==> src/rtl/ad7606_cfg_sched_pkg.sv <==
// Shared types and constants for the AD7606 configuration scheduler.
package ad7606_cfg_sched_pkg;

    // Config byte layout as seen by the AD7606 interface IP.
    typedef struct packed {
        logic [2:0] ch;
        logic [2:0] os;
        logic       stby;
        logic       rng;
    } cfg_t;

    // Oversampling code the IP does not accept; requests carrying it are rejected.
    localparam logic [2:0]  OS_INVALID = 3'b111;

    // Word presented on data_o while in reset.
    localparam logic [15:0] RST_WORD   = 16'h0002;

    typedef enum logic [2:0] {
        ST_INIT_RST,
        ST_INIT_SET,
        ST_LOAD,
        ST_STROBE,
        ST_GAP,
        ST_IDLE,
        ST_REJECT
    } state_e;

    // Counter width able to hold (max duration - 1) for every timed state.
    function automatic int cnt_width(input int a, input int b, input int c, input int d);
        int m;
        m = a;
        if (b > m) m = b;
        if (c > m) m = c;
        if (d > m) m = d;
        return (m <= 2) ? 1 : $clog2(m);
    endfunction

    // Word actually written: the synchronized range input replaces the requester's range bit.
    function automatic logic [15:0] cfg_word(input logic [6:0] cfg_hi, input logic rng);
        return {8'h00, cfg_hi, rng};
    endfunction

endpackage

==> src/rtl/ad7606_cfg_sched_rr_arbiter.sv <==
// Combinational round-robin arbiter: the search starts at ptr_i and wraps to index 0.
module ad7606_cfg_sched_rr_arbiter
    import ad7606_cfg_sched_pkg::*;
#(
    parameter int NREQ  = 2,
    parameter int IDX_W = 1
) (
    input  logic [NREQ-1:0]  req_i,
    input  logic [IDX_W-1:0] ptr_i,
    output logic [NREQ-1:0]  grant_o,
    output logic [IDX_W-1:0] idx_o,
    output logic             valid_o
);

    logic found;

    // Pick the first request at or above the pointer, otherwise the lowest request overall.
    always_comb begin
        // NOTE: every output gets a default before any branch so no path can leave a value held, which would infer a latch.
        found   = 1'b0;
        idx_o   = '0;
        for (int i = 0; i < NREQ; i++) begin
            if (!found && req_i[i] && (i >= int'(ptr_i))) begin
                found = 1'b1;
                idx_o = IDX_W'(i);
            end
        end
        for (int i = 0; i < NREQ; i++) begin
            if (!found && req_i[i]) begin
                found = 1'b1;
                idx_o = IDX_W'(i);
            end
        end
        valid_o = found;
        grant_o = found ? (NREQ'(1) << idx_o) : '0;
    end

endmodule

==> src/rtl/ad7606_cfg_sched.sv <==
// AD7606 configuration scheduler: reset-release and default-config sequence,
// then round-robin servicing of config-change requests and range-bit rewrites.
module ad7606_cfg_sched
    import ad7606_cfg_sched_pkg::*;
#(
    parameter int         NREQ       = 2,
    parameter int         RST_CYC    = 4,
    parameter int         SETTLE_CYC = 4,
    parameter int         WR_LEN     = 1,
    parameter int         GAP_CYC    = 2,
    parameter logic [7:0] DEF_CFG    = 8'hE2
) (
    input  logic              led_clk_i,
    input  logic              rst_i,
    input  logic              adc_range_i,
    input  logic [NREQ-1:0]   req_i,
    input  logic [8*NREQ-1:0] cfg_i,
    output logic [NREQ-1:0]   ack_o,
    output logic              err_o,
    output logic              ready_o,
    output logic              wr_data_n_o,
    output logic              rst_ctrl_o,
    output logic [15:0]       data_o
);

    localparam int IDX_W = (NREQ > 1) ? $clog2(NREQ) : 1;
    localparam int CNT_W = cnt_width(RST_CYC, SETTLE_CYC, WR_LEN, GAP_CYC);

    localparam logic [CNT_W-1:0] RST_LAST    = CNT_W'(RST_CYC - 1);
    localparam logic [CNT_W-1:0] SETTLE_LAST = CNT_W'(SETTLE_CYC - 1);
    localparam logic [CNT_W-1:0] WR_LAST     = CNT_W'(WR_LEN - 1);
    localparam logic [CNT_W-1:0] GAP_LAST    = CNT_W'(GAP_CYC - 1);

    // Range synchronizer and edge detect.
    logic range_meta_q, range_s_q, range_q;
    logic range_chg;

    // FSM and datapath state.
    state_e           state_q, state_d;
    logic [CNT_W-1:0] cnt_q, cnt_d;
    cfg_t             word_q, word_d;
    cfg_t             last_cfg_q, last_cfg_d;
    logic [NREQ-1:0]  grant_q, grant_d;
    logic             is_req_q, is_req_d;
    logic [IDX_W-1:0] rr_ptr_q, rr_ptr_d;
    logic             range_pend_q, range_pend_d;
    logic [15:0]      data_q, data_d;

    // Arbiter results and the config byte of the winning requester.
    logic [NREQ-1:0]  gnt_oh;
    logic [IDX_W-1:0] gnt_idx;
    logic             gnt_valid;
    cfg_t             cfg_arr [NREQ];
    cfg_t             cfg_sel;
    logic [IDX_W-1:0] ptr_next;

    // The stored range bit is never written out; the synchronized input is used instead.
    logic unused_rng;
    assign unused_rng = word_q.rng;

    for (genvar g = 0; g < NREQ; g++) begin : g_cfg
        assign cfg_arr[g] = cfg_t'(cfg_i[8*g +: 8]);
    end

    assign cfg_sel   = cfg_arr[gnt_idx];
    assign ptr_next  = (gnt_idx == IDX_W'(NREQ - 1)) ? '0 : gnt_idx + IDX_W'(1);
    assign range_chg = range_s_q ^ range_q;
    assign data_o    = data_q;

    ad7606_cfg_sched_rr_arbiter #(
        .NREQ  (NREQ),
        .IDX_W (IDX_W)
    ) u_arb (
        .req_i   (req_i),
        .ptr_i   (rr_ptr_q),
        .grant_o (gnt_oh),
        .idx_o   (gnt_idx),
        .valid_o (gnt_valid)
    );

    // Two-flop synchronizer for the asynchronous range level, plus one stage for change detection.
    always_ff @(posedge led_clk_i or posedge rst_i) begin
        if (rst_i) begin
            range_meta_q <= 1'b0;
            range_s_q    <= 1'b0;
            range_q      <= 1'b0;
        end else begin
            // NOTE: non-blocking assignments make every flop sample the pre-edge value, so the chain shifts by one stage per clock.
            range_meta_q <= adc_range_i;
            range_s_q    <= range_meta_q;
            range_q      <= range_s_q;
        end
    end

    // State register; reset aborts any write in progress and restarts the init sequence.
    always_ff @(posedge led_clk_i or posedge rst_i) begin
        if (rst_i) begin
            state_q      <= ST_INIT_RST;
            cnt_q        <= '0;
            word_q       <= cfg_t'(DEF_CFG);
            last_cfg_q   <= cfg_t'(DEF_CFG);
            grant_q      <= '0;
            is_req_q     <= 1'b0;
            rr_ptr_q     <= '0;
            range_pend_q <= 1'b0;
            data_q       <= RST_WORD;
        end else begin
            state_q      <= state_d;
            cnt_q        <= cnt_d;
            word_q       <= word_d;
            last_cfg_q   <= last_cfg_d;
            grant_q      <= grant_d;
            is_req_q     <= is_req_d;
            rr_ptr_q     <= rr_ptr_d;
            range_pend_q <= range_pend_d;
            data_q       <= data_d;
        end
    end

    // Next-state logic and Moore outputs.
    always_comb begin
        state_d      = state_q;
        cnt_d        = cnt_q + CNT_W'(1);
        word_d       = word_q;
        last_cfg_d   = last_cfg_q;
        grant_d      = grant_q;
        is_req_d     = is_req_q;
        rr_ptr_d     = rr_ptr_q;
        range_pend_d = range_pend_q | (range_chg & (state_q != ST_IDLE));
        data_d       = data_q;

        ack_o        = '0;
        err_o        = 1'b0;
        ready_o      = 1'b0;
        wr_data_n_o  = 1'b1;
        rst_ctrl_o   = 1'b1;

        unique case (state_q)
            ST_INIT_RST: begin
                rst_ctrl_o = 1'b0;
                if (cnt_q == RST_LAST) begin
                    state_d = ST_INIT_SET;
                    cnt_d   = '0;
                end
            end

            ST_INIT_SET: begin
                if (cnt_q == SETTLE_LAST) begin
                    state_d  = ST_LOAD;
                    cnt_d    = '0;
                    word_d   = cfg_t'(DEF_CFG);
                    is_req_d = 1'b0;
                end
            end

            ST_LOAD: begin
                data_d  = cfg_word(word_q[7:1], range_s_q);
                state_d = ST_STROBE;
                cnt_d   = '0;
            end

            ST_STROBE: begin
                wr_data_n_o = 1'b0;
                if (cnt_q == WR_LAST) begin
                    state_d = ST_GAP;
                    cnt_d   = '0;
                end
            end

            ST_GAP: begin
                if (cnt_q == GAP_LAST) begin
                    // Only requester writes are acknowledged; init and range rewrites are silent.
                    ack_o   = is_req_q ? grant_q : '0;
                    state_d = ST_IDLE;
                    cnt_d   = '0;
                end
            end

            ST_IDLE: begin
                ready_o = 1'b1;
                cnt_d   = '0;
                if (range_pend_q || range_chg) begin
                    // A range change re-issues the last accepted config ahead of any request.
                    word_d       = last_cfg_q;
                    is_req_d     = 1'b0;
                    range_pend_d = 1'b0;
                    state_d      = ST_LOAD;
                end else if (gnt_valid) begin
                    grant_d  = gnt_oh;
                    rr_ptr_d = ptr_next;
                    if (cfg_sel.os == OS_INVALID) begin
                        state_d = ST_REJECT;
                    end else begin
                        word_d     = cfg_sel;
                        last_cfg_d = cfg_sel;
                        is_req_d   = 1'b1;
                        state_d    = ST_LOAD;
                    end
                end
            end

            ST_REJECT: begin
                ack_o   = grant_q;
                err_o   = 1'b1;
                state_d = ST_IDLE;
                cnt_d   = '0;
            end

            default: begin
                state_d = ST_INIT_RST;
                cnt_d   = '0;
            end
        endcase
    end

endmodule
==> config.mk <==
export PLATFORM = asap7
export DESIGN_NAME = ad7606_cfg_sched
export DESIGN_NICKNAME = d
export VERILOG_FILES = /design/src/rtl/ad7606_cfg_sched_pkg.sv /design/src/rtl/ad7606_cfg_sched_rr_arbiter.sv /design/src/rtl/ad7606_cfg_sched.sv
export SDC_FILE = /design/constraint.sdc
export NUM_CORES = 1
export LEC_CHECK = 0
export BUFFER_PORTS_ARGS = -buffer_cell BUFx4_ASAP7_75t_R
export CAP_MARGIN = 20
export CORE_MARGIN = 1.2
export CORE_UTILIZATION = 28
export CORNER = TC
export CTS_BUF_LIST = BUFx8_ASAP7_75t_R
export DETAILED_ROUTE_END_ITERATION = 12
export HOLD_SLACK_MARGIN = 10.0
export PLACE_DENSITY = 0.5
export SETUP_SLACK_MARGIN = 10.0
export SYNTH_ARGS = -nofsm -noshare
export SYNTH_HDL_FRONTEND = slang
export SYNTH_SLANG_ARGS = --single-unit
export TNS_END_PERCENT = 10
==> constraint.sdc <==
# times in ps, capacitances in fF
create_clock -name led_clk_i -period 270 [get_ports led_clk_i]
set_clock_uncertainty 15 [all_clocks]
set_input_delay 0 -clock led_clk_i [delete_from_list [all_inputs] [get_ports led_clk_i]]
set_output_delay 0 -clock led_clk_i [all_outputs]
set_load 10 [all_outputs]
After elaboration in Yosys (flattened, before gate mapping) --
Index checks and enable logic that the tools add are counted. W data, S select, Z words.
Cells by class: $add $sub $neg 2, $lt $le $gt $ge 2, equality and inequality tests 16, shift-type cells 1, muxes and demuxes 42, bitwise operators 6, reductions and logical operators 16
Operator list (number):
- $mux W8 | 7
- $mux W3 | 7
- $pmux W3 S7 | 1
- $mux W1 | 18
- $pmux W8 S2 | 1
- $eq A3 B3 Y1 const B | 4
- $mux W2 | 5
- $ne A3 B3 Y1 const B | 3
- $ne A2 B2 Y1 const B | 4
- $reduce_and A4 Y1 | 2
- $eq A3 B2 Y1 const B | 2
- $pmux W2 S3 | 1
- $reduce_and A5 Y1 | 1
- $logic_and A1 B1 Y1 | 4
- $pmux W2 S2 | 1
- $eq A3 B1 Y1 const B | 1
- $logic_not A1 Y1 | 3
- $logic_not A3 Y1 | 1
- $reduce_and A3 Y1 | 1
- $add A2 B1 Y2 const B | 1
- $eq A2 B1 Y1 const B | 1
- $eq A2 B2 Y1 const B | 1
- $ge A2 B2 Y1 const B | 1
- $logic_not A2 Y1 | 1
- 12 further kinds | 13
Storage, ports and cells: register bits after elaboration 36, input port bits 21, output and inout bits 22, logic and storage cells 102

Longest topological paths before layout --
Gate-level depths: netlist (run 1).
depth after elaboration 21, mapped depth 7, depth with buffers taken out 5

Cells and area by module --
A second synthesis (run 1) with hierarchy kept.
Second synthesis, totals: cell total of the unflattened synthesis 219, area, all modules 29.466 um^2
Modules (own cells, without submodules):
- ad7606_cfg_sched | instances 1, cells an instance 214, area each 29.000 um^2
- ad7606_cfg_sched_rr_arbiter | instances 1, cells an instance 5, area each 0.467 um^2

Worst setup path after synthesis (run 1) --
OpenSTA, ideal clock, no wires.
path type register to register, start point register grant_q[0] (netlist name), end point register last_cfg_q[1] in the netlist's numbering, setup time 18.8 ps, arrival 255.0 ps, data required time 236.2 ps, setup slack -18.8 ps, cell stages (with the launch flop) 7, cell sequence DFFASRHQNx1 > AND2x4 > OA21x2 > OR5x1 > BUFx6f > NAND2x1 > OA21x2
RTL lines:
- end signal, assigned | line ad7606_cfg_sched.sv:101 | last_cfg_q <= cfg_t'(DEF_CFG);
- end signal, assigned | line ad7606_cfg_sched.sv:111 | last_cfg_q <= last_cfg_d;
- end, declared | line ad7606_cfg_sched.sv:42 | cfg_t last_cfg_q, last_cfg_d;

==> impl_metrics.py, run 1 <==
metrics = {
    "die": {
        "core_um2": 97.6,
        "die_w_um": 12.5,
        "fp.dieArea_um2": 157,
        "die_h_um": 12.5,
        "ios": 43,
        "std_cell_rows": 36,
        "initial_utilization": 0.295,
    },
    "drt": {
        "wl_m2_um": 244,
        "routedWlPerCell_um": 1.41,
        "num_vias": 2173,
        "dr.pass1.iters": 3,
        "wl_m3_um": 253,
        "totalWireLength_um": 569,
        "post_drt_via_cell_ratio": 5.39,
        "dr_wl_m4_um": 55,
        "first_iter_violations": 14,
        "drc": 0,
        "postRouteAntennaNets": 0,
    },
    "timing": {
        "slew_headroom": 0.491,
        "final-setup-viol-count": 5,
        "period_share": 1.02,
        "rsz0062_at_grt": "true",
        "fmax_ghz": 3.64,
        "hold_viol": 0,
        "drv_slew": 0,
        "worst_pin_slew_ps": 163,
        "fin_crit_ps": 275,
        "layout_setup_ws_ps": -4.59,
    },
    "worst_setup_path": {
        "reg2reg_from": "grant_q[0]",
        "regToRegEndpoint": "last_cfg_q[7]",
        "worstSetupPathType": "reg -> reg",
        "cpPeakStageDelay_ps": 74,
        "arrival_ps": 290,
        "ff2ff_setup_slack_ps": -5,
        "crit_end": "last_cfg_q[7]",
        "cp-start-kind": "flip-flop",
        "crit_chain": "AND2x4, OA21x2, OR5x1, BUFx6f, NAND2x1, OA21x2",
        "critPathTopFamily": "simple AND/OR/NAND/NOR gates",
        "crit_required_ps": 285,
        "cp_common_cell": "OA21x2",
        "crit_path_top_delay_cell": "DFFASRHQNx1",
        "rr_worst_depth": 6,
        "crit_path_start": "grant_q[0]",
        "end_kind": "flip-flop",
        "crit_fanout": 10,
        "path_buf_inv": 1,
        "cp.depth": 6,
    },
    "min_path": {
        "min_path_type": "in -> async",
    },
    "place": {
        "hpwl_um": 442,
        "numPortBuffers": 32,
        "post-place-ws_ps": -1.66,
        "postPlaceCellArea_um2": 36.8,
        "gp_congestion": 0.525,
    },
    "run": {
        "max_cap_violations": 0,
    },
    "cts": {
        "cts_made_buffers": 5,
        "htree_levels": 2,
        "cts_tree": "built",
        "clk_pin_slew_worst_paths_ps": 15,
        "ctsRootBufferMaster": "BUFx8",
        "clkLatencyLatePin_ps": 47,
        "max-clock-path-buffers": 2,
        "clkSinkCount": 34,
    },
    "logic_synthesis": {
        "synthCells": 213,
        "syn_avg_cell_area_um2": 0.135,
        "yosysSeqAreaShare": 0.448,
        "yosysWarnings": 1,
        "ys_ff_latch": 34,
        "ys_types": 28,
        "syn-cell-area_um2": 28.8,
    },
    "grt": {
        "grt_max_degree": 17,
        "grt_overflow": 0,
        "grt_pass1_wl_um": 938,
        "track_usage": 0.0464,
        "grt_pass1_vias": 2020,
    },
    "layout": {
        "drive_above_1_share": 0.450,
        "fillers": 526,
        "antenna_cells": 0,
        "fin_nets": 351,
        "stdcell_area_um2": 40.9,
        "area_growth_syn_to_layout_pct": 42.1,
    },
    "status": {
        "status": "complete, but fails checks",
        "violations": "negative setup slack",
    },
    "power_and_ir_drop": {
        "power.leakage_nw": 33.3,
        "irDropWorstVdd_mv": 5.42,
        "p_per_area_mw_per_mm2": 22200,
    },
}
[how the worst min path moves through the flow]
| stage | cells past startpoint | end | slack, ps | from |
|---|---|---|---|---|
| after global placement | 1 | range_meta_q | -2 | adc_range_i |
| final | 4 | range_pend_q | 14 | rst_i |
| after floorplan | 0 | range_meta_q | -25 | adc_range_i |
| after detailed placement | 1 | range_meta_q | -2 | adc_range_i |
| after global routing | 5 | range_meta_q | 15 | adc_range_i |
| after CTS | 4 | word_q[4] | 14 | rst_i |
[cells in the mapped netlist, drive strengths merged]
| cell type | count | area (µm²) |
|---|---|---|
| DFFASRHQN | 34 | 12.9 |
| OA21 | 31 | 3.16 |
| INV | 26 | 1.15 |
| NAND2 | 26 | 2.45 |
| AO21 | 21 | 1.84 |
| BUF | 17 | 1.37 |
| AND3 | 12 | 1.05 |
| OR3 | 8 | 0.700 |
| NOR2 | 7 | 0.729 |
| AOI21 | 6 | 0.700 |
| OR2 | 4 | 0.350 |
| AND2 | 3 | 0.321 |
| OA211 | 3 | 0.350 |
| AND4 | 2 | 0.204 |
| AND5 | 2 | 0.233 |
| AOI22 | 2 | 0.292 |
| OAI21 | 2 | 0.233 |
| OR4 | 2 | 0.204 |
| XNOR2 | 2 | 0.321 |
| OR5 | 1 | 0.117 |
| TIEHI | 1 | 0.0437 |
| TIELO | 1 | 0.0437 |
[per-stage QoR]
step                power, W  cells   util  hold slack (ps)  TNS, ps
floorplan           0.000661    253      -            -25.4     -114
global placement    0.000759    363  0.377            -2.13        0
detailed placement  0.000762    363  0.377            -2.17    -4.17
CTS                 0.000911    403  0.417             14.5    -18.6
global route        0.000942    403  0.418             15.3    -85.2
finish              0.000907    403  0.418             14.2    -18.8
[per-layer routing]
metal	share of wire	track usage
M2	0.43	0.108
M3	0.44	0.0855
M4	0.097	0.0241
M5	0.026	0.0107
M6	0	0
M7	0	0
[repair_timing]
item | CTS | global route
endpoints found under the hold margin | 25 | 0
setup buffers | 3 | 0
pin swaps | 12 | 13
gates resized for setup | 10 | 4
hold buffers | 29 | 0
gates cloned | 0 | 0
setup endpoints to repair | 20 | 26
[worst reg2reg max path: cells and delay by family (launching register included)]
family	cells	stage delay, ps
AO/OA/AOI/OAI	2	48
buffers and inverters	1	27
flip-flops	1	74
AND/OR/NAND/NOR	3	94
[cells by family (layout without fill, tap and decap cells)]
kind of cell           count (synthesis)  after routing  synth area share
AO/OA/AOI/OAI                         65             65             0.229
XOR/XNOR                               2              2            0.0112
buffers and inverters                 43            121            0.0877
flip-flops                            34             34             0.448
other                                  2             42           0.00304
AND/OR/NAND/NOR                       67             67             0.221
[cell usage in the layout (no fill, tap or decap), drive strengths merged]
cell / Yosys / layout
BUF: 17 / 92
DFFASRHQN: 34 / 34
TIEHI: 1 / 34
OA21: 31 / 31
INV: 26 / 29
NAND2: 26 / 26
AO21: 21 / 21
AND3: 12 / 12
OR3: 8 / 8
TIELO: 1 / 8
NOR2: 7 / 7
AOI21: 6 / 6
OR2: 4 / 4
OA211: 3 / 3
AND2: 3 / 3
XNOR2: 2 / 2
AND4: 2 / 2
AOI22: 2 / 2
OAI21: 2 / 2
OR4: 2 / 2
AND5: 2 / 2
OR5: 1 / 1
[registers in the layout, summed over array words and instances (netlist names)]
register,flops
range_s_q,1
is_req_q,1
range_q,1
state_q,3
range_pend_q,1
data_o,8
last_cfg_q,7
cnt_q,2
grant_q,2
range_meta_q,1
word_q,7
[where the power goes]
group	internal [W]	total, W	switching (W)
registers	0.000240	0.000283	0.0000435
clock network	0.0000683	0.000126	0.0000575
logic	0.000237	0.000498	0.000261
[layout make-up]
class,count,area (µm²),share of cell area
multi-input combinational,134,13.5,0.330
sequential,34,12.9,0.315
timing repair buffer,87,8.22,0.201
tap,72,2.10,0.0514
tie,42,1.84,0.0450
inverter,26,1.20,0.0293
clock buffer,5,0.875,0.0214
clock inverter,3,0.248,0.00607
Note: power is estimated with default switching activity, not from simulation.
==> run 2: changes to the inputs <==
Settings changed: BUFFER_PORTS_ARGS -buffer_cell BUFx4_ASAP7_75t_R to -buffer_cell BUFx2_ASAP7_75t_R.
==> run 2 against run 1 <==
Against the previous run:
- critical path depth unchanged
- the flow still finishes with violations (negative setup slack)
- worst hold slack worse by 1.6 ps
- final cell count up 1.2%
- register-to-register slack about the same
- worst setup slack better by 1.1 ps
- die area unchanged
==> impl_metrics.py, run 2 (synthesis gave the netlist of run 1 again) <==
metrics = {
    "timing": {
        "hold_viol": 0,
        "slew_headroom": 0.584,
        "rsz0062_at_grt": "true",
        "layout_setup_ws_ps": -3.52,
        "holdWs_ps": 12.7,
        "drv_slew": 0,
        "final-setup-viol-count": 5,
        "worst_pin_slew_ps": 133,
        "fin_crit_ps": 274,
        "period_share": 1.01,
        "fmax_ghz": 3.66,
        "fin_setup_tns_ps": -15.2,
    },
    "drt": {
        "num_vias": 2153,
        "drc": 0,
        "routedWlPerCell_um": 1.42,
        "post_drt_via_cell_ratio": 5.28,
        "dr_wl_m4_um": 59,
        "first_iter_violations": 40,
        "postRouteAntennaNets": 0,
        "dr.pass1.iters": 4,
        "totalWireLength_um": 581,
        "wl_m3_um": 257,
        "wl_m2_um": 247,
    },
    "layout": {
        "fillers": 526,
        "drive_above_1_share": 0.458,
        "multiInputGateArea_um2": 13.5,
        "antenna_cells": 0,
        "regArea_um2": 12.9,
        "largest_reg_flops": 8,
        "fin_nets": 357,
        "fin_cells": 408,
        "most-common-layout-cells": "BUFx2 (62), DFFASRHQNx1 (34), TIEHIx1 (34), OA21x2 (31)",
        "area_growth_syn_to_layout_pct": 40.0,
        "final_common_cell": "BUFx2",
        "stdcell_area_um2": 40.3,
    },
    "grt": {
        "grt_pass1_wl_um": 958,
        "track_usage": 0.0480,
        "grt_max_degree": 17,
        "grt_overflow": 0,
        "grt_pass1_vias": 2005,
    },
    "worst_setup_path": {
        "critPathTopFamily": "simple AND/OR/NAND/NOR gates",
        "arrival_ps": 288,
        "worstSetupPathType": "reg -> reg",
        "path_buf_inv": 1,
        "crit_path_top_delay_cell": "DFFASRHQNx1",
        "rr_worst_depth": 6,
        "cp_common_cell": "OA21x2",
        "crit_required_ps": 285,
        "crit_fanout": 10,
        "cp-start-kind": "flip-flop",
        "crit_chain": "AND2x4, OA21x2, OR5x1, BUFx6f, NAND2x1, OA21x2",
        "end_kind": "flip-flop",
        "cp.depth": 6,
        "cpPeakStageDelay_ps": 74,
    },
    "cts": {
        "cts_made_buffers": 5,
        "max-clock-path-buffers": 2,
        "htree_levels": 2,
        "clkSinkCount": 34,
        "clk_pin_slew_worst_paths_ps": 14,
        "cts_tree": "built",
        "ctsRootBufferMaster": "BUFx8",
        "clkLatencyLatePin_ps": 47,
    },
    "place": {
        "place_inst": 365,
        "postPlaceCellArea_um2": 36.0,
        "gp_congestion": 0.548,
        "numPortBuffers": 32,
        "hpwl_um": 444,
    },
    "power_and_ir_drop": {
        "power.leakage_nw": 31.6,
        "p_per_area_mw_per_mm2": 22000,
        "irDropWorstVdd_mv": 7.59,
    },
    "min_path": {
        "holdPathStages": 6,
        "min_path_type": "in -> reg",
    },
    "status": {
        "violations": "negative setup slack",
        "status": "complete, but fails checks",
    },
    "die": {
        "core_um2": 97.6,
        "die_h_um": 12.5,
        "fp.dieArea_um2": 157,
        "die_w_um": 12.5,
        "initial_utilization": 0.295,
        "ios": 43,
        "std_cell_rows": 36,
    },
    "run": {
        "max_cap_violations": 0,
    },
}
## run 2: per-stage QoR
stage           util  setup WS [ps]  power (W)
2_1_floorplan      -          -14.5   0.000661
3_3_place_gp   0.369           1.35   0.000746
3_5_place_dp   0.369          -1.17   0.000748
4_1_cts        0.412          -3.47   0.000889
5_1_grt        0.412          -9.77   0.000919
6_report       0.412          -3.52   0.000884
## run 2: metal layers
metal,GRT usage,up-vias,part of all wire
M5,0.0142,0,0.029
M4,0.0220,18,0.10
M3,0.0865,94,0.44
M6,0,0,0
M7,0,-,0
M2,0.114,1138,0.43
M1,-,903,-
## run 2: area by class of cell
type,count,area share
repair buffers,93,0.193
inverters,26,0.0297
clock buffers,5,0.0217
multi-input cells,134,0.335
well taps,72,0.0522
flip-flops and latches,34,0.320
clock inverters,2,0.00290
tie cells,42,0.0456
## run 2: worst reg2reg max path, delay by kind of cell, from the launching register on
family	cells	stage delay [ps]
DFF	1	74
and+or+nand+nor	3	93
buffers and inverters	1	27
AOI/OAI and AO/OA	2	47
## run 2: power by group
group | leakage [nW] | internal [W] | total [W] | switching [W]
clock network | 1.30 | 0.0000648 | 0.000115 | 0.0000503
registers | 6.42 | 0.000240 | 0.000284 | 0.0000441
logic | 23.9 | 0.000224 | 0.000485 | 0.000261
## run 2: repair_timing
item | CTS | global route
hold buffers | 33 | 0
resized for setup | 12 | 3
pin swaps | 12 | 12
endpoints found under the setup margin | 20 | 20
hold endpoints to repair | 25 | 0
setup buffers | 3 | 0
gates cloned | 0 | 0
## run 2: path summary, 6_finish.rpt
kind / from / end / slack [ps]
max: grant_q[0] / last_cfg_q[1] / -4
min: cfg_i[12] / last_cfg_q[4] / 13
max reg2reg: grant_q[0] / last_cfg_q[1] / -4
min reg2reg: range_meta_q / range_s_q / 33
max in group asynchronous: rst_i / cnt_q[1] / 155
min in group asynchronous: rst_i / word_q[7] / 17
